==> config.mk <==
export PLATFORM = asap7
export DESIGN_NAME = hazard_scoreboard_flat
export DESIGN_NICKNAME = d
export VERILOG_FILES = /design/src/rtl/hazard_scoreboard_if.sv /design/src/rtl/hazard_scoreboard.sv /design/src/flat_wrapper.sv
export SDC_FILE = /design/constraint.sdc
export NUM_CORES = 1
export LEC_CHECK = 0
export ABC_AREA = 1
export BUFFER_PORTS_ARGS = -buffer_cell BUFx2_ASAP7_75t_R
export CORE_MARGIN = 1
export CORE_UTILIZATION = 57
export CORNER = BC
export DETAILED_ROUTE_END_ITERATION = 16
export PLACE_DENSITY = 0.82
export SLEW_MARGIN = 15
export SYNTH_ARGS = -nofsm -noshare
export SYNTH_HDL_FRONTEND = slang
export SYNTH_SLANG_ARGS = --single-unit
==> constraint.sdc <==
# times in ps, capacitances in fF
create_clock -name clk_i -period 310 [get_ports clk_i]
set_input_delay 46.5 -clock clk_i [delete_from_list [all_inputs] [get_ports clk_i]]
set_output_delay 46.5 -clock clk_i [all_outputs]
set_load 1 [all_outputs]
==> src/rtl/hazard_scoreboard_if.sv <==
// Hazard scoreboard bundle: ID-side request, memory/branch status
// and the stall, bubble, freeze and shadow-slot outputs.
interface hazard_scoreboard_if #(
  parameter int NREGS = 8,
  parameter int AW    = 3,
  parameter int CW    = 16
);
  logic          id_valid;
  logic [AW-1:0] id_rs1;
  logic [AW-1:0] id_rs2;
  logic          id_uses_rs1;
  logic          id_uses_rs2;
  logic [AW-1:0] id_rd;
  logic          id_regwrite;
  logic          id_is_load;
  logic          mem_ready;
  logic          branch_taken;

  logic             stall_if_id;
  logic             bubble_ex;
  logic             freeze_all;
  logic [NREGS-1:0] busy_mask;
  logic [AW-1:0]    ex_rd;
  logic             ex_regwrite;
  logic             ex_is_load;
  logic [CW-1:0]    hazard_count;
  logic             stall_timeout;

  modport master (
    output id_valid, id_rs1, id_rs2,
    output id_uses_rs1, id_uses_rs2,
    output id_rd, id_regwrite, id_is_load,
    output mem_ready, branch_taken,
    input  stall_if_id, bubble_ex, freeze_all,
    input  busy_mask, ex_rd, ex_regwrite,
    input  ex_is_load, hazard_count, stall_timeout
  );

  modport slave (
    input  id_valid, id_rs1, id_rs2,
    input  id_uses_rs1, id_uses_rs2,
    input  id_rd, id_regwrite, id_is_load,
    input  mem_ready, branch_taken,
    output stall_if_id, bubble_ex, freeze_all,
    output busy_mask, ex_rd, ex_regwrite,
    output ex_is_load, hazard_count, stall_timeout
  );
endinterface

==> src/rtl/hazard_scoreboard.sv <==
// Shadow EX/MEM/WB write tracking, load-use / memory-wait / branch
// hazard arbitration, busy-register mask and stall statistics.
module hazard_scoreboard #(
  parameter int NREGS   = 8,
  parameter int AW      = 3,
  parameter int TIMEOUT = 16,
  parameter int CW      = 16
) (
  input  logic clk_i,
  input  logic rst_ni,
  hazard_scoreboard_if.slave bus
);

  localparam int WW = $clog2(TIMEOUT + 1);

  typedef struct packed {
    logic          valid;
    logic [AW-1:0] rd;
    logic          regwrite;
    logic          is_load;
  } slot_t;

  slot_t ex_q, ex_d;
  slot_t mem_q, mem_d;
  slot_t wb_q, wb_d;

  logic [WW-1:0] wait_q, wait_d;
  logic [CW-1:0] hc_q, hc_d;
  logic          to_q, to_d;

  logic lu, take_lu;
  logic stall, bubble, freeze;
  logic mr, br;
  logic [NREGS-1:0] busy;

  assign mr = bus.mem_ready;
  assign br = bus.branch_taken;

  assign lu = bus.id_valid & ex_q.valid & ex_q.is_load
            & ex_q.regwrite & (ex_q.rd != '0)
            & ((bus.id_uses_rs1 & (bus.id_rs1 == ex_q.rd))
             | (bus.id_uses_rs2 & (bus.id_rs2 == ex_q.rd)));

  always_comb begin
    stall   = 1'b0;
    bubble  = 1'b0;
    freeze  = 1'b0;
    take_lu = 1'b0;
    ex_d    = ex_q;
    mem_d   = mem_q;
    wb_d    = wb_q;
    unique case (1'b1)
      !mr: begin
        freeze = 1'b1;
        stall  = 1'b1;
      end
      mr & br: begin
        bubble = 1'b1;
        ex_d   = '0;
      end
      mr & !br & lu: begin
        stall   = 1'b1;
        bubble  = 1'b1;
        take_lu = 1'b1;
        ex_d    = '0;
      end
      default: begin
        ex_d = '{valid:    bus.id_valid,
                 rd:       bus.id_rd,
                 regwrite: bus.id_regwrite,
                 is_load:  bus.id_is_load};
      end
    endcase
    if (mr) begin
      mem_d = ex_q;
      wb_d  = mem_q;
    end
  end

  always_comb begin
    wait_d = wait_q;
    if (mr)
      wait_d = '0;
    else if (wait_q != WW'(TIMEOUT))
      wait_d = wait_q + 1'b1;
    to_d = to_q | (wait_d == WW'(TIMEOUT));
    hc_d = hc_q;
    if (take_lu && hc_q != '1)
      hc_d = hc_q + 1'b1;
  end

  always_ff @(posedge clk_i or negedge rst_ni) begin
    if (!rst_ni) begin
      ex_q   <= '0;
      mem_q  <= '0;
      wb_q   <= '0;
      wait_q <= '0;
      hc_q   <= '0;
      to_q   <= 1'b0;
    end else begin
      ex_q   <= ex_d;
      mem_q  <= mem_d;
      wb_q   <= wb_d;
      wait_q <= wait_d;
      hc_q   <= hc_d;
      to_q   <= to_d;
    end
  end

  function automatic logic hit(slot_t s, int i);
    return s.valid & s.regwrite & (s.rd == AW'(i));
  endfunction

  always_comb begin
    busy = '0;
    for (int i = 1; i < NREGS; i++)
      busy[i] = hit(ex_q, i) | hit(mem_q, i) | hit(wb_q, i);
  end

  // Reset silences the hazard strobes even while mem_ready is low.
  assign bus.stall_if_id   = stall & rst_ni;
  assign bus.bubble_ex     = bubble & rst_ni;
  assign bus.freeze_all    = freeze & rst_ni;
  assign bus.busy_mask     = busy;
  assign bus.ex_rd         = ex_q.rd;
  assign bus.ex_regwrite   = ex_q.valid & ex_q.regwrite;
  assign bus.ex_is_load    = ex_q.is_load;
  assign bus.hazard_count  = hc_q;
  assign bus.stall_timeout = to_q;

endmodule

==> src/flat_wrapper.sv <==
// flat-port wrapper written by rule: the top's interface ports become plain ports
module hazard_scoreboard_flat 
#(
  parameter int NREGS   = 8,
  parameter int AW      = 3,
  parameter int TIMEOUT = 16,
  parameter int CW      = 16
)
  (clk_i, rst_ni, bus_id_valid, bus_id_rs1, bus_id_rs2, bus_id_uses_rs1, bus_id_uses_rs2, bus_id_rd, bus_id_regwrite, bus_id_is_load, bus_mem_ready, bus_branch_taken, bus_stall_if_id, bus_bubble_ex, bus_freeze_all, bus_busy_mask, bus_ex_rd, bus_ex_regwrite, bus_ex_is_load, bus_hazard_count, bus_stall_timeout);
  hazard_scoreboard_if #(.NREGS(NREGS), .AW(AW), .CW(CW)) bus_i ();
  input  logic clk_i;
  input  logic rst_ni;
  input wire logic [$bits(bus_i.id_valid)-1:0] bus_id_valid;
  input wire logic [$bits(bus_i.id_rs1)-1:0] bus_id_rs1;
  input wire logic [$bits(bus_i.id_rs2)-1:0] bus_id_rs2;
  input wire logic [$bits(bus_i.id_uses_rs1)-1:0] bus_id_uses_rs1;
  input wire logic [$bits(bus_i.id_uses_rs2)-1:0] bus_id_uses_rs2;
  input wire logic [$bits(bus_i.id_rd)-1:0] bus_id_rd;
  input wire logic [$bits(bus_i.id_regwrite)-1:0] bus_id_regwrite;
  input wire logic [$bits(bus_i.id_is_load)-1:0] bus_id_is_load;
  input wire logic [$bits(bus_i.mem_ready)-1:0] bus_mem_ready;
  input wire logic [$bits(bus_i.branch_taken)-1:0] bus_branch_taken;
  output wire logic [$bits(bus_i.stall_if_id)-1:0] bus_stall_if_id;
  output wire logic [$bits(bus_i.bubble_ex)-1:0] bus_bubble_ex;
  output wire logic [$bits(bus_i.freeze_all)-1:0] bus_freeze_all;
  output wire logic [$bits(bus_i.busy_mask)-1:0] bus_busy_mask;
  output wire logic [$bits(bus_i.ex_rd)-1:0] bus_ex_rd;
  output wire logic [$bits(bus_i.ex_regwrite)-1:0] bus_ex_regwrite;
  output wire logic [$bits(bus_i.ex_is_load)-1:0] bus_ex_is_load;
  output wire logic [$bits(bus_i.hazard_count)-1:0] bus_hazard_count;
  output wire logic [$bits(bus_i.stall_timeout)-1:0] bus_stall_timeout;
  assign bus_i.id_valid = bus_id_valid;
  assign bus_i.id_rs1 = bus_id_rs1;
  assign bus_i.id_rs2 = bus_id_rs2;
  assign bus_i.id_uses_rs1 = bus_id_uses_rs1;
  assign bus_i.id_uses_rs2 = bus_id_uses_rs2;
  assign bus_i.id_rd = bus_id_rd;
  assign bus_i.id_regwrite = bus_id_regwrite;
  assign bus_i.id_is_load = bus_id_is_load;
  assign bus_i.mem_ready = bus_mem_ready;
  assign bus_i.branch_taken = bus_branch_taken;
  assign bus_stall_if_id = bus_i.stall_if_id;
  assign bus_bubble_ex = bus_i.bubble_ex;
  assign bus_freeze_all = bus_i.freeze_all;
  assign bus_busy_mask = bus_i.busy_mask;
  assign bus_ex_rd = bus_i.ex_rd;
  assign bus_ex_regwrite = bus_i.ex_regwrite;
  assign bus_ex_is_load = bus_i.ex_is_load;
  assign bus_hazard_count = bus_i.hazard_count;
  assign bus_stall_timeout = bus_i.stall_timeout;
  hazard_scoreboard #(.NREGS(NREGS), .AW(AW), .TIMEOUT(TIMEOUT), .CW(CW)) u_core (.clk_i(clk_i), .rst_ni(rst_ni), .bus(bus_i));
endmodule
==> asap7_excerpts/config.mk <==
# Some lines of asap7/config.mk
# A value set with ?= is a default, which the design's own settings replace.
export DONT_USE_CELLS          = *x1p*_ASAP7* *xp*_ASAP7*
export DONT_USE_CELLS          += SDF* ICG*
export IO_PLACER_H             ?= M4
export IO_PLACER_V             ?= M5
export PLACE_DENSITY ?= 0.60
export MIN_ROUTING_LAYER       ?= M2
export MIN_CLK_ROUTING_LAYER   ?= M4
export MAX_ROUTING_LAYER       ?= M7
==> asap7_excerpts/tech.lef <==
# Some lines of asap7/lef/asap7_tech_1x_201209.lef
LAYER M2
  TYPE ROUTING ;
  DIRECTION HORIZONTAL ;
  WIDTH 0.018 ;
  PITCH 0.045 0.036 ;
END M2
LAYER M3
  TYPE ROUTING ;
  DIRECTION VERTICAL ;
  PITCH 0.036 ;
  WIDTH 0.018 ;
END M3
LAYER M4
  TYPE ROUTING ;
  DIRECTION HORIZONTAL ;
  PITCH 0.048 ;
  WIDTH 0.024 ;
END M4
LAYER M5
  TYPE ROUTING ;
  DIRECTION VERTICAL ;
  PITCH 0.048 ;
  WIDTH 0.024 ;
END M5
LAYER M6
  TYPE ROUTING ;
  DIRECTION HORIZONTAL ;
  PITCH 0.064 ;
  WIDTH 0.032 ;
END M6
LAYER M7
  TYPE ROUTING ;
  DIRECTION VERTICAL ;
  PITCH 0.064 ;
  WIDTH 0.032 ;
  TYPE ROUTING ;
  DIRECTION VERTICAL ;
END M7
# Some lines of asap7/lef/asap7sc7p5t_28_R_1x_220121a.lef
SITE asap7sc7p5t
  CLASS CORE ;
  SIZE 0.054 BY 0.270 ;
END asap7sc7p5t
==> asap7_excerpts/setRC.tcl <==
# Some lines of asap7/setRC.tcl
# Resistance in kohm and capacitance in fF, per um of wire. Final timing uses extracted values instead.
set_layer_rc -layer M2 -resistance 4.62311E-02 -capacitance 1.84542E-01
set_layer_rc -layer M3 -resistance 3.63251E-02 -capacitance 1.53955E-01
set_layer_rc -layer M4 -resistance 2.03083E-02 -capacitance 1.89434E-01
set_layer_rc -layer M5 -resistance 1.93005E-02 -capacitance 1.71593E-01
set_layer_rc -layer M6 -resistance 1.18619E-02 -capacitance 1.76146E-01
set_layer_rc -layer M7 -resistance 1.25311E-02 -capacitance 1.47030E-01
set_wire_rc -signal -resistance 3.23151E-02 -capacitance 1.73323E-01
set_wire_rc -clock -resistance 5.13971E-02 -capacitance 1.44549E-01
==> asap7_excerpts/cells.lib <==
/* Excerpt of the cell library that the flow read, with its values unchanged. Cells: for some kinds
   of gate, the type with the most total area after synthesis (run 1). Some cells of the worst setup
   path after synthesis (run 1) are included. Delay tables are given for some arcs of that path, cut
   to the rows and columns near its slews and loads. Of an arc's conditions, only those that set its
   delay on the path are kept. Further tables are examples, with their first few index points only.
   All files have the units and conditions of the first. Everything else is left out. */
/* asap7/lib/NLDM/asap7sc7p5t_INVBUF_RVT_FF_nldm_220122.lib.gz */
library (asap7sc7p5t_INVBUF_RVT_FF_nldm_211120) {
  delay_model : table_lookup;
  capacitive_load_unit (1,ff);
  leakage_power_unit : "1pW";
  time_unit : "1ps";
  voltage_unit : "1V";
  nom_temperature : 0;
  nom_voltage : 0.77;
  operating_conditions (PVT_0P77V_0C) {
    process : 1;
    temperature : 0;
    voltage : 0.77;
  }
  lu_table_template (delay_template_7x7_x1) {
    variable_1 : input_net_transition;
    variable_2 : total_output_net_capacitance;
  }
  cell (BUFx6f_ASAP7_75t_R) {
    area : 0.1458;
    pin (Y) {
      direction : output;
      function : "A";
      timing () {
        related_pin : "A";
        timing_sense : positive_unate;
        timing_type : combinational;
        cell_fall (delay_template_7x7_x1) {
          index_1 ("10, 20, 40");
          index_2 ("5.76, 11.52");
          values ( \
            "14.9841, 17.745", \
            "18.0847, 20.795", \
            "22.59, 25.426" \
          );
        }
      }
    }
    pin (A) {
      direction : input;
      capacitance : 1.33316;
      rise_capacitance : 1.33316;
      fall_capacitance : 1.32962;
    }
  }
}
/* asap7/lib/NLDM/asap7sc7p5t_OA_RVT_FF_nldm_211120.lib.gz */
library (asap7sc7p5t_OA_RVT_FF_nldm_211120) {
  lu_table_template (delay_template_7x7_x1) {
    variable_1 : input_net_transition;
    variable_2 : total_output_net_capacitance;
  }
  cell (OAI21x1_ASAP7_75t_R) {
    area : 0.11664;
    pin (Y) {
      direction : output;
      function : "(!A1 * !A2) + (!B)";
      timing () {
        related_pin : "B";
        timing_sense : negative_unate;
        timing_type : combinational;
        when : "(!A1 * A2)";
        cell_fall (delay_template_7x7_x1) {
          index_1 ("40, 80");
          index_2 ("5.76, 11.52, 23.04");
          values ( \
            "26.8192, 38.8282, 61.7045", \
            "34.2527, 49.8587, 74.4561" \
          );
        }
      }
    }
    pin (A1) {
      direction : input;
      capacitance : 1.23921;
      rise_capacitance : 1.23921;
      fall_capacitance : 1.22492;
    }
    pin (A2) {
      direction : input;
      capacitance : 1.07892;
      rise_capacitance : 1.07761;
      fall_capacitance : 1.07892;
    }
    pin (B) {
      direction : input;
      capacitance : 1.37889;
      rise_capacitance : 1.37827;
      fall_capacitance : 1.37889;
    }
  }
}
/* asap7/lib/NLDM/asap7sc7p5t_SIMPLE_RVT_FF_nldm_211120.lib.gz */
library (asap7sc7p5t_SIMPLE_RVT_FF_nldm_250407) {
  lu_table_template (delay_template_7x7) {
    variable_1 : input_net_transition;
    variable_2 : total_output_net_capacitance;
  }
  cell (AND2x4_ASAP7_75t_R) {
    area : 0.1458;
    pin (Y) {
      direction : output;
      function : "(A * B)";
      timing () {
        related_pin : "A";
        timing_sense : positive_unate;
        timing_type : combinational;
        cell_fall (delay_template_7x7) {
          index_1 ("20, 40, 80");
          index_2 ("2.88, 5.76, 11.52");
          values ( \
            "19.2737, 21.5035, 25.3264", \
            "24.3851, 26.717, 30.6194", \
            "31.6507, 34.1595, 38.2088" \
          );
        }
      }
    }
    pin (A) {
      direction : input;
      capacitance : 1.12829;
      rise_capacitance : 1.12829;
      fall_capacitance : 1.10568;
    }
    pin (B) {
      direction : input;
      capacitance : 1.0873;
      rise_capacitance : 1.08537;
      fall_capacitance : 1.0873;
    }
  }
  cell (NAND2x1_ASAP7_75t_R) {
    area : 0.08748;
    cell_leakage_power : 73.0228;
    leakage_power () {
      value : 73.0228;
    }
    pin (Y) {
      direction : output;
      function : "(!A) + (!B)";
    }
    pin (A) {
      direction : input;
      capacitance : 1.07898;
      rise_capacitance : 1.07898;
      fall_capacitance : 1.04531;
    }
    pin (B) {
      direction : input;
      capacitance : 1.08055;
      rise_capacitance : 1.07894;
      fall_capacitance : 1.08055;
    }
  }
  cell (NOR2x1_ASAP7_75t_R) {
    area : 0.08748;
    pin (Y) {
      direction : output;
      function : "(!A * !B)";
      timing () {
        related_pin : "B";
        timing_sense : negative_unate;
        timing_type : combinational;
        cell_fall (delay_template_7x7) {
          index_1 ("10, 20, 40");
          index_2 ("0.72, 1.44");
          values ( \
            "7.09374, 9.07232", \
            "8.81029, 11.4265", \
            "11.1162, 14.5169" \
          );
        }
      }
    }
    pin (A) {
      direction : input;
      capacitance : 1.08944;
      rise_capacitance : 1.05275;
      fall_capacitance : 1.08944;
    }
    pin (B) {
      direction : input;
      capacitance : 1.10419;
      rise_capacitance : 1.10419;
      fall_capacitance : 1.10223;
    }
  }
  cell (XOR2x2_ASAP7_75t_R) {
    area : 0.16038;
    cell_leakage_power : 157.72;
    leakage_power () {
      value : 157.72;
    }
    pin (Y) {
      direction : output;
      function : "(A * !B) + (!A * B)";
    }
    pin (A) {
      direction : input;
      capacitance : 0.995826;
      rise_capacitance : 0.918719;
      fall_capacitance : 0.995826;
    }
    pin (B) {
      direction : input;
      capacitance : 1.08174;
      rise_capacitance : 1.08174;
      fall_capacitance : 1.0752;
    }
  }
}
/* asap7/lib/NLDM/asap7sc7p5t_SEQ_RVT_FF_nldm_220123.lib */
library (asap7sc7p5t_SEQ_RVT_FF_nldm_220123) {
  power_lut_template (passive_power_template_7x1) {
    variable_1 : input_transition_time;
  }
  cell (DFFASRHQNx1_ASAP7_75t_R) {
    area : 0.37908;
    leakage_power () {
      value : 190.671;
    }
    pin (QN) {
      direction : output;
      function : "IQN";
    }
    pin (CLK) {
      direction : input;
      capacitance : 0.503152;
      rise_capacitance : 0.503152;
      fall_capacitance : 0.502958;
      internal_power () {
        when : "(!D * !RESETN * !SETN * !QN)";
        rise_power (passive_power_template_7x1) {
          index_1 ("5, 10, 20");
          values ( \
            "0.3345, 0.32966, 0.324972" \
          );
        }
      }
    }
    pin (D) {
      direction : input;
      capacitance : 0.623429;
      rise_capacitance : 0.623429;
      fall_capacitance : 0.620511;
    }
    pin (RESETN) {
      direction : input;
      capacitance : 0.802909;
      rise_capacitance : 0.802909;
      fall_capacitance : 0.800303;
    }
    pin (SETN) {
      direction : input;
      capacitance : 1.16446;
      rise_capacitance : 1.16211;
      fall_capacitance : 1.16446;
    }
    ff (IQN,IQNN) {
      clear : "!SETN";
      clocked_on : "CLK";
      next_state : "!D";
      preset : "!RESETN";
    }
  }
}
### Use of the excerpt's cells after synthesis (run 1)

Cells by type
* DFFASRHQNx1: count 38, area 14.405 um^2
* NAND2x1: count 57, area 4.986 um^2
* XOR2x2: count 20, area 3.208 um^2
* NOR2x1: count 28, area 2.449 um^2
* OAI21x1: count 20, area 2.333 um^2
* BUFx6f: count 3, area 0.437 um^2
* AND2x4: count 2, area 0.292 um^2
* types not in the excerpt (17): count 122, area 10.191 um^2
* total: count 290, area 38.302 um^2

### Cell delays on the worst setup path before layout (run 1)

No wires, ideal clock.

* path kind: register -> output
* launch clock arrival: 0.0 ps

Arcs
* DFFASRHQNx1: timing arc CLK->QN, edge in and out rise->fall, slew at the input 0.0 ps, fanout 1, load capacitance 1.33 fF, arc delay 38.3 ps, output arrival 38.3 ps
* BUFx6f: timing arc A->Y, edge in and out fall->fall, slew at the input 18.3 ps, fanout 8, load capacitance 7.48 fF, arc delay 18.4 ps, output arrival 56.7 ps
* NOR2x1: timing arc A->Y, edge in and out fall->rise, slew at the input 10.0 ps, fanout 2, load capacitance 2.36 fF, arc delay 12.5 ps, output arrival 69.1 ps
* NOR2x1: timing arc A->Y, edge in and out rise->fall, slew at the input 17.2 ps, fanout 1, load capacitance 1.08 fF, arc delay 11.2 ps, output arrival 80.4 ps
* NAND2x1: timing arc B->Y, edge in and out fall->rise, slew at the input 12.1 ps, fanout 1, load capacitance 1.10 fF, arc delay 9.5 ps, output arrival 89.8 ps
* NOR2x1: timing arc B->Y, edge in and out rise->fall, slew at the input 10.9 ps, fanout 1, load capacitance 1.08 fF, arc delay 8.3 ps, output arrival 98.1 ps
* OAI21x1: timing arc A2->Y, edge in and out fall->rise, slew at the input 10.7 ps, fanout 8, load capacitance 10.69 fF, arc delay 34.4 ps, output arrival 132.5 ps
* OAI21x1: timing arc B->Y, edge in and out rise->fall, slew at the input 66.6 ps, fanout 7, load capacitance 7.58 fF, arc delay 36.3 ps, output arrival 168.9 ps
* AND2x4: timing arc A->Y, edge in and out fall->fall, slew at the input 49.0 ps, fanout 1, load capacitance 1.00 fF, arc delay 24.5 ps, output arrival 193.3 ps

* data arrival time: 193.3 ps
* required time: 263.5 ps
* setup slack: 70.2 ps

==> qor.txt, run 1 <==
WL final: 688 µm
CP arrival: 244 ps
RSZ-0062 raised after global routing: false
cells after synthesis: 290
kind of critical path: register to output port
remaining design rule violation count: 0
type of origin of the critical path: register
Fill cells: 368
clock network fraction of total power: 36.8%
Final min period: 291 ps
mean number of vias per cell: 6.11
vias in the first global route: 2539
die outline area: 104 µm²
Clock Skew: 3.09 ps
synth warn: 1
worst-path fanout max: 8
Max clock buf depth: 2
number of placed I/O pins: 51
count of nets after finishing: 395
Crit-path slowest cell: DFFASRHQNx1
FMAX: 3.44 GHz
clock-pin slew on the worst setup and hold paths: 27 ps
syn_area_per_cell: 0.132 µm²
number of max-slew violations in the final report: 0
utilization of the core after routing: 69.0%
remaining number of nets flagged by the antenna check after routing: 0
cell count after placement: 430
largest net degree at the start of global routing: 29
buffer count from post-CTS setup fixing: 0
core region area: 66.0 µm²
switching part of the total: 34.7%
final weighted congestion in routability-driven placement: 0.520
worst slew slack as a fraction of its limit: 75.2%
Seq pwr share: 42.3%
post-synthesis register bit count: 38
most numerous cell on the critical path: OAI21x1
share of the synthesized area in the top cell type: 37.6%
clock tree from TritonCTS: built
wire length of the first global-routing pass: 1130 µm
Clock Tree Root: BUFx2
cell accounting for the most synthesized area: DFFASRHQNx1
number of setup violations in the final report: 0
Detail Placement HPWL: 549 µm
effective utilization at floorplan: 58.0%
sequential area share after synthesis: 37.6%
async set-or-reset flop fraction in the synthesized netlist: 100%
Worst Tran Pin Value: 79.3 ps
Routed wire per std cell: 1.57 µm
number of distinct library cell variants in the gate-level netlist after synthesis: 24
required time at the worst-slack endpoint: 264 ps
cell-by-cell listing of the critical path: INVx3 > OR3x1 > NAND2x1 > INVx2 > OAI21x1 > OAI21x1 > AND2x4 > BUFx2
I/O Buffers: 49
Max Cap Violations: 0
Power Density: 7830 nW/µm²
number of design-rule violations left by the first detailed-router iteration: 52
sum of overflow across all layers after global routing: 0
total routing resource utilization after global routing: 8.70%
Die Span X: 10.2 µm
number of buffers added by the clock tree synthesis step: 5
height of the die: 10.2 µm
cell types occupying the most area after synthesis: DFFASRHQNx1, NAND2x1, XOR2x2
post-placement setup slack: 66.2 ps
Slowest Stage Delay on Critical Path: 69 ps
largest delay contributor family on the critical path: flip-flops
Sinks on Clock Net: 38
leakage power total: 23.9 nW
number of buffers and inverters on the critical path: 3
summed instance area of the synthesized netlist: 38.3 µm²
final count of hold timing violations: 0
period utilisation layout: 93.8%
share of cells above drive strength 1: 25.9%
worst hold path type: input pin to asynchronous set/reset pin
Most used DFF post-synth: DFFASRHQNx1
vias: 2676
sw power: 0.124 mW
worst supply voltage drop on vdd: 2310 µV
leading cell type by number of instances after synthesis: NAND2x1
TritonRoute pass-1 iters: 4
kind of end point of the critical path: output port
htree depth: 2
std cell rows: 30
count of placed standard cells in the final layout, fillers left out: 438
Combinational Power Share: 21.0%
Cell Int Power: 0.233 mW
commonest cells in the synthesized netlist: NAND2x1, DFFASRHQNx1, INVx1
final-layout setup total negative slack: 0 ps
antenna diode count: 0
Final WS setup: 19.4 ps
status: completed
# hold bufs at CTS: 0
number of gates resized after cts: 0
Area Overhead vs Synth: 19.0%
clock latency on the worst-skew pair: 40 ps
==> worst reg2reg max path: cells and delay by family (launching register included) <==
kind,cells,stage delay [ps]
AOI/OAI and AO/OA,1,10
and+or+nand+nor,5,76
xor gates and xnor gates,1,34
DFF,1,69
buffers and inverters,2,41
==> path summary, 6_finish.rpt <==
path	startpoint	endpoint	slack (ps)	cells after the start
worst max register to register	u_core.bus.ex_rd[1]	u_core.bus.hazard_count[7]	69	9
worst min-delay path	rst_ni	u_core.bus.hazard_count[11]	11	1
max in group asynchronous	rst_ni	u_core.bus.hazard_count[7]	237	2
min in group clk_i	bus_id_regwrite	u_core.ex_q[1]	16	3
worst max-delay path	u_core.bus.ex_rd[1]	bus_bubble_ex	19	8
worst min register to register	u_core.bus.stall_timeout	u_core.bus.stall_timeout	38	1
==> area by class of cell <==
class	count	area, µm²	area share [%]
inverter	43	1.98	4.35
sequential	38	14.4	31.6
clock inverter	1	0.0729	0.160
tie	39	1.71	3.74
multi-input combinational	196	20.8	45.7
timing repair buffer	54	4.01	8.80
tap	60	1.75	3.84
clock buffer	7	0.831	1.82
==> power by group through the flow <==
stage	clock network [mW]	logic, mW	registers (mW)
after detailed placement	0	0.0745	0.154
after floorplan	0	0.0617	0.150
final	0.131	0.0748	0.151
after global routing	0.137	0.0783	0.152
after global placement	0	0.0740	0.154
after CTS	0.132	0.0747	0.151
==> cell families after synthesis <==
family                    count (synthesis)  share of synthesized area (%)
other                                     2                          0.228
buffers and inverters                    54                           7.84
xor gates and xnor gates                 20                           8.37
AOI/OAI and AO/OA                        32                           8.91
DFF                                      38                           37.6
and+or+nand+nor                         144                           37.0
==> layer usage <==
metal  wire length, µm  up-vias  GRT usage [%]
M4                  78       31           3.15
M3                 331      168           17.2
M7                   0        -              0
M1                   -     1048              -
M5                  30        0           2.94
M6                   0        0              0
M2                 247     1429           19.3
==> flip-flops by register name, indices dropped and copies added (netlist names) <==
register,flops
u_core.bus.stall_timeout,1
u_core.wait_q,5
u_core.bus.hazard_count,16
u_core.mem_q,5
u_core.bus.ex_is_load,1
u_core.ex_q,2
u_core.bus.ex_rd,3
u_core.wb_q,5
==> layout by cell type (no fill, tap or decap), types with 7 or more instances in the layout <==
master and instances:
NOR2x1 28, TIEHIx1 38, XOR2x2 20, OAI21x1 20
NAND2x1 57, AO21x1 11, DFFASRHQNx1 38, NAND3x1 9
BUFx2 54, OR3x1 7, OR5x1 9, AND3x1 17
INVx1 38
==> per-stage QoR <==
step / hold WS (ps) / power [mW] / cell area [µm²]
3_5_place_dp: 37.9 / 0.229 / 44.7
4_1_cts: 12.3 / 0.358 / 45.6
3_3_place_gp: 37.5 / 0.228 / 44.7
6_report: 10.9 / 0.357 / 45.6
2_1_floorplan: 29.6 / 0.212 / 39.9
5_1_grt: 10.7 / 0.367 / 45.6
Note: power is estimated with default switching activity, not from simulation.
==> run 2: changes to the inputs <==
Settings changed: BUFFER_PORTS_ARGS -buffer_cell BUFx2_ASAP7_75t_R to -buffer_cell BUFx3_ASAP7_75t_R, SETUP_SLACK_MARGIN set to 20.0.
==> run 2 against run 1 <==
Via count up 1.6%. Sequential share of layout area down 0.27 points. Power down 9.9%. Clock skew up 1.1 ps. Highest routed layer unchanged.
==> qor.txt, run 2 (synthesis results as in run 1) <==
effective utilization at floorplan: 58.0% (unchanged)
status: completed
required time at the worst-slack endpoint: 264 ps (about the same)
vias in the first global route: 2461 (-3.1%)
worst hold margin: 5.79 ps (-5.15 ps)
number of max-slew violations in the final report: 0 (unchanged)
worst supply voltage drop on vdd: 2020 µV (-13%)
# hold bufs at CTS: 0 (unchanged)
post-placement setup slack: 70.2 ps (+3.94 ps)
cell count after placement: 430 (unchanged)
Routed wire per std cell: 1.60 µm (+1.7%)
number of placed I/O pins: 51 (unchanged)
final weighted congestion in routability-driven placement: 0.551 (+6.0%)
htree depth: 2 (unchanged)
sum of overflow across all layers after global routing: 0 (unchanged)
post-layout instance area: 46.0 µm² (+0.86%)
height of the die: 10.2 µm (unchanged)
number of design-rule violations left by the first detailed-router iteration: 33 (-37%)
flip-flop count of the largest register, all copies and words added: 16 (unchanged)
Final WS setup: 40.8 ps (+21.4 ps)
Max clock buf depth: 2 (unchanged)
commonest non-fill, non-tap cell in the layout: NAND2x1
number of setup violations in the final report: 0 (unchanged)
number of gates resized after cts: 0 (unchanged)
Power Density: 6990 nW/µm² (-11%)
clock latency on the worst-skew pair: 39 ps (about the same)
buffer count from post-CTS setup fixing: 0 (unchanged)
period utilisation layout: 86.9% (-6.9 points)
Die Span X: 10.2 µm (unchanged)
FMAX: 3.71 GHz (+7.9%)
kind of critical path: register to output port
Sinks on Clock Net: 38 (unchanged)
die outline area: 104 µm² (unchanged)
mean number of vias per cell: 6.21 (+1.6%)
CP arrival: 223 ps (-21 ps)
worst-path fanout max: 8 (unchanged)
Worst Tran Pin Value: 70.6 ps (-8.70 ps)
beginning of the worst register-to-register path: u_core.bus.ex_rd[1]
total power: 0.321 mW (-9.9%)
Fill cells: 371 (+0.82%)
number of buffers added by the clock tree synthesis step: 5 (unchanged)
total routing resource utilization after global routing: 8.64% (-0.050 points)
Clock Tree Root: BUFx2
TritonRoute pass-1 iters: 3 (-1)
remaining number of nets flagged by the antenna check after routing: 0 (unchanged)
kind of end point of the critical path: output port
critical path startpoint: u_core.bus.ex_rd[1]
std cell rows: 30 (unchanged)
commonest non-fill, non-tap cells in the layout: NAND2x1, BUFx3, INVx1, DFFASRHQNx1, TIEHIx1
Final min period: 269 ps (-21.4 ps)
count of placed standard cells in the final layout, fillers left out: 438 (unchanged)
utilization of the core after routing: 69.6% (+0.60 points)
leakage power total: 24.9 nW (+4.5%)
core region area: 66.0 µm² (unchanged)
wire length of the first global-routing pass: 1130 µm (about the same)
remaining design rule violation count: 0 (unchanged)
clock-pin slew on the worst setup and hold paths: 26 ps (about the same)
standard cell area after detailed placement: 45.4 µm² (+1.6%)
Max Cap Violations: 0 (unchanged)
RSZ-0062 raised after global routing: false
register-to-register path setup slack: 76 ps (+8 ps)
antenna diode count: 0 (unchanged)
count of nets after finishing: 395 (unchanged)
Detail Placement HPWL: 554 µm (+0.93%)
worst hold path type: input pin to asynchronous set/reset pin
worst slew slack as a fraction of its limit: 77.9% (+2.7 points)
share of cells above drive strength 1: 25.9% (unchanged)
Area Overhead vs Synth: 20.0%
reg2reg end: u_core.bus.hazard_count[7]
clock tree from TritonCTS: built
footprint of the flip-flops and latches: 14.4 µm² (unchanged)
combined area of the multi-input logic cells: 20.8 µm² (unchanged)
WL final: 700 µm (+1.7%)
final count of hold timing violations: 0 (unchanged)
I/O Buffers: 49 (unchanged)
largest net degree at the start of global routing: 30 (+3.4%)
final-layout setup total negative slack: 0 ps (unchanged)
worst-case reg-to-reg path depth: 9 (unchanged)
Clock Skew: 4.15 ps (+1.06 ps)
vias: 2720 (+1.6%)
type of origin of the critical path: register
[run 2: cell types whose count changed in the layout (fill, tap and decap cells not counted)]
| cell | previous run | this run |
|---|---|---|
| BUFx2 | 54 | 7 |
| BUFx3 | 5 | 54 |
| BUFx12 | 2 | 0 |
[run 2: critical path, cell delays in order, from the launching register on]
cell and delay (ps):
DFFASRHQNx1 69, XOR2x2 33, NAND2x1 10, NOR2x1 13, OAI21x1 15, OAI21x1 13
AND2x4 17, BUFx3 12
[run 2: final cells by class]
cell class	instances	share of cell area, %
clock buffers	7	1.11
well taps	60	3.81
repair buffers	54	10.3
multi-input cells	196	45.3
flip-flops and latches	38	31.3
clock inverters	1	0.159
tie cells	39	3.71
inverters	43	4.31
[run 2: where the power goes]
group / leakage [nW] / internal (mW) / switching, mW
clock: 0.353 / 0.0317 / 0.0601
combinational: 20.5 / 0.0349 / 0.0437
sequential: 4.08 / 0.134 / 0.0167
total: 24.9 / 0.201 / 0.121
[run 2: worst max-delay path by stage]
stage	to	slack, ps	cells after the start
CTS	bus_bubble_ex	40	8
global route	bus_bubble_ex	33	8
global placement	bus_bubble_ex	72	9
finish	bus_bubble_ex	41	7
detailed placement	bus_bubble_ex	70	9
floorplan	bus_bubble_ex	70	8
[run 2: layer usage]
layer | wire (µm) | track usage [%] | part of all wire [%]
M2 | 252 | 20.4 | 36
M3 | 342 | 16.6 | 49
M4 | 81 | 3.02 | 12
M5 | 23 | 2.31 | 3.3
M6 | 0 | 0 | 0
M7 | 0 | 0 | 0
==> run 3: changes to the inputs <==
Settings changed: CELL_PAD_IN_SITES_DETAIL_PLACEMENT set to 0, CELL_PAD_IN_SITES_GLOBAL_PLACEMENT set to 1, CORE_UTILIZATION 57 to 45, PLACE_DENSITY 0.82 to not set, PLACE_DENSITY_LB_ADDON set to 0.1.
==> run 3 against run 2 <==
Design area grew 1.6%. Count of clock-buffer cells in the layout rose by 1. Clock power increased by 34%. Wire length up 1.0%. Register-to-register slack better by 2 ps. Critical path depth is 1 higher. Sequential share of layout area is 0.51 points lower. Largest power group unchanged. Worst setup slack got worse by 6.8 ps. Maximum frequency fell by 2.5%. Die area up 21%. Power rose by 10%.
==> qor.txt, run 3 (synthesis results as in run 1) <==
worst supply voltage drop on vdd: 2470 µV (+22%)
vias: 2649 (-2.6%)
final count of hold timing violations: 0 (unchanged)
total routing resource utilization after global routing: 7.14% (-1.5 points)
kind of critical path: register to output port
sum of overflow across all layers after global routing: 0 (unchanged)
worst-case reg-to-reg path depth: 8 (-1)
number of buffers added by the clock tree synthesis step: 5 (unchanged)
remaining number of nets flagged by the antenna check after routing: 0 (unchanged)
number of max-slew violations in the final report: 0 (unchanged)
number of setup violations in the final report: 0 (unchanged)
antenna diode count: 0 (unchanged)
post-layout instance area: 46.7 µm² (+1.6%)
TritonRoute pass-1 iters: 4 (+1)
kind of end point of the critical path: output port
worst-path fanout max: 7 (-1)
M2 Routed Length: 301 µm (+19%)
Final min period: 276 ps (+6.77 ps)
number of design-rule violations left by the first detailed-router iteration: 70 (+110%)
commonest non-fill, non-tap cell in the layout: NAND2x1
FMAX: 3.62 GHz (-2.5%)
Max clock buf depth: 2 (unchanged)
clock tree from TritonCTS: built
height of the die: 11.2 µm (+10%)
worst slew slack as a fraction of its limit: 77.9% (about the same)
type of origin of the critical path: register
leakage power total: 25.5 nW (+2.5%)
mean number of vias per cell: 5.93 (-4.6%)
routed length on M3: 332 µm (-2.9%)
reg2reg end: u_core.bus.hazard_count[4]
RSZ-0062 raised after global routing: false
clock-pin slew on the worst setup and hold paths: 25 ps (about the same)
WL final: 707 µm (+1.0%)
M4 wirelength from detailed routing: 54 µm (-33%)
I/O Buffers: 49 (unchanged)
Routed wire per std cell: 1.58 µm (-1.0%)
die outline area: 126 µm² (+21%)
count of nets after finishing: 398 (+0.76%)
clock latency on the worst-skew pair: 39 ps (about the same)
flip-flop count of the largest register, all copies and words added: 16 (unchanged)
largest net degree at the start of global routing: 29 (-3.3%)
wire length of the first global-routing pass: 1160 µm (+2.6%)
effective utilization at floorplan: 46.8% (-11 points)
number of placed I/O pins: 51 (unchanged)
Max Cap Violations: 0 (unchanged)
Power Density: 7580 nW/µm² (+8.4%)
period utilisation layout: 89.0% (+2.2 points)
share of cells above drive strength 1: 26.5% (+0.58 points)
final-layout setup total negative slack: 0 ps (unchanged)
status: completed
beginning of the worst register-to-register path: u_core.bus.hazard_count[0]
core region area: 81.8 µm² (+24%)
Clock Skew: 3.62 ps (-0.533 ps)
htree depth: 2 (unchanged)
Area Overhead vs Synth: 22.0%
Die Span X: 11.2 µm (+10%)
std cell rows: 33 (+10%)
# hold bufs at CTS: 0 (unchanged)
Fill cells: 501 (+35%)
final weighted congestion in routability-driven placement: 0.546 (-0.93%)
worst hold path type: input pin to asynchronous set/reset pin
standard cell area after detailed placement: 45.5 µm² (+0.39%)
register-to-register path setup slack: 78 ps (+2 ps)
Detail Placement HPWL: 543 µm (-2.1%)
CP arrival: 230 ps (+7 ps)
remaining design rule violation count: 0 (unchanged)
Clock Tree Root: BUFx2
required time at the worst-slack endpoint: 264 ps (about the same)
commonest non-fill, non-tap cells in the layout: NAND2x1, BUFx3, INVx1, DFFASRHQNx1, TIEHIx1
vias in the first global route: 2490 (+1.2%)
Worst Tran Pin Value: 70.7 ps (+0.0779 ps)
Sinks on Clock Net: 38 (unchanged)
==> run 3: cell types whose count changed in the layout (fill, tap and decap cells not counted), sizes merged <==
| cell | delta |
|---|---|
| INV | -1 |
| BUF | +4 |
==> run 3: per-stage QoR <==
step                power, mW  std cells  util, %  hold slack [ps]  setup WS (ps)
floorplan               0.212        327        -             29.6           70.2
global placement        0.232        436     55.7             37.7           68.7
detailed placement      0.233        436     55.7             38.7           66.9
CTS                     0.355        444     56.7             5.87           20.6
global route            0.367        447     57.1             5.29           22.3
finish                  0.354        447     57.1             6.11           34.0
==> run 3: power breakdown <==
part           internal, mW  switching [mW]
sequential            0.134          0.0148
combinational        0.0371          0.0454
clock                0.0621          0.0607
total                 0.233           0.121
==> run 3: what timing repair did <==
item,in CTS,in global routing
endpoints found under the hold margin,0,0
endpoints found under the setup margin,0,1
resized for setup,0,0
setup buffers,0,3
==> run 3: metal layers <==
layer / share of wire [%] / vias up / GRT usage (%)
M1: - / 1054 / -
M5: 2.5 / 0 / 1.61
M6: 0 / 0 / 0
M7: 0 / - / 0
M4: 7.6 / 25 / 2.39
M3: 47 / 115 / 13.8
M2: 43 / 1455 / 17.1
==> run 3: worst max path at each step <==
stage | from | to | slack, ps | cells past startpoint
detailed placement | u_core.bus.ex_rd[1] | bus_bubble_ex | 67 | 8
finish | u_core.bus.ex_rd[0] | bus_bubble_ex | 34 | 8
floorplan | u_core.bus.ex_rd[1] | bus_bubble_ex | 70 | 8
global placement | u_core.bus.ex_rd[1] | bus_bubble_ex | 69 | 8
CTS | u_core.bus.ex_rd[1] | bus_bubble_ex | 21 | 8
global route | u_core.ex_q[1] | bus_bubble_ex | 22 | 9
==> run 3: cell type report <==
cell class / instances / area (µm²) / area share (%)
Tap cell: 66 / 1.92 / 4.12
Tie cell: 39 / 1.71 / 3.65
Multi-Input combinational cell: 196 / 20.8 / 44.5
Clock buffer: 8 / 0.846 / 1.81
Timing Repair Buffer: 57 / 5.04 / 10.8
Inverter: 43 / 1.98 / 4.24
Sequential cell: 38 / 14.4 / 30.8
==> run 3: worst max-delay path, stage by stage (launching register included) <==
cell	delay, ps
DFFASRHQNx1	59
INVx3	15
OR3x1	24
NAND2x1	15
INVx2	7
OAI21x1	8
OAI21x1	27
AND2x4	24
BUFx3	12
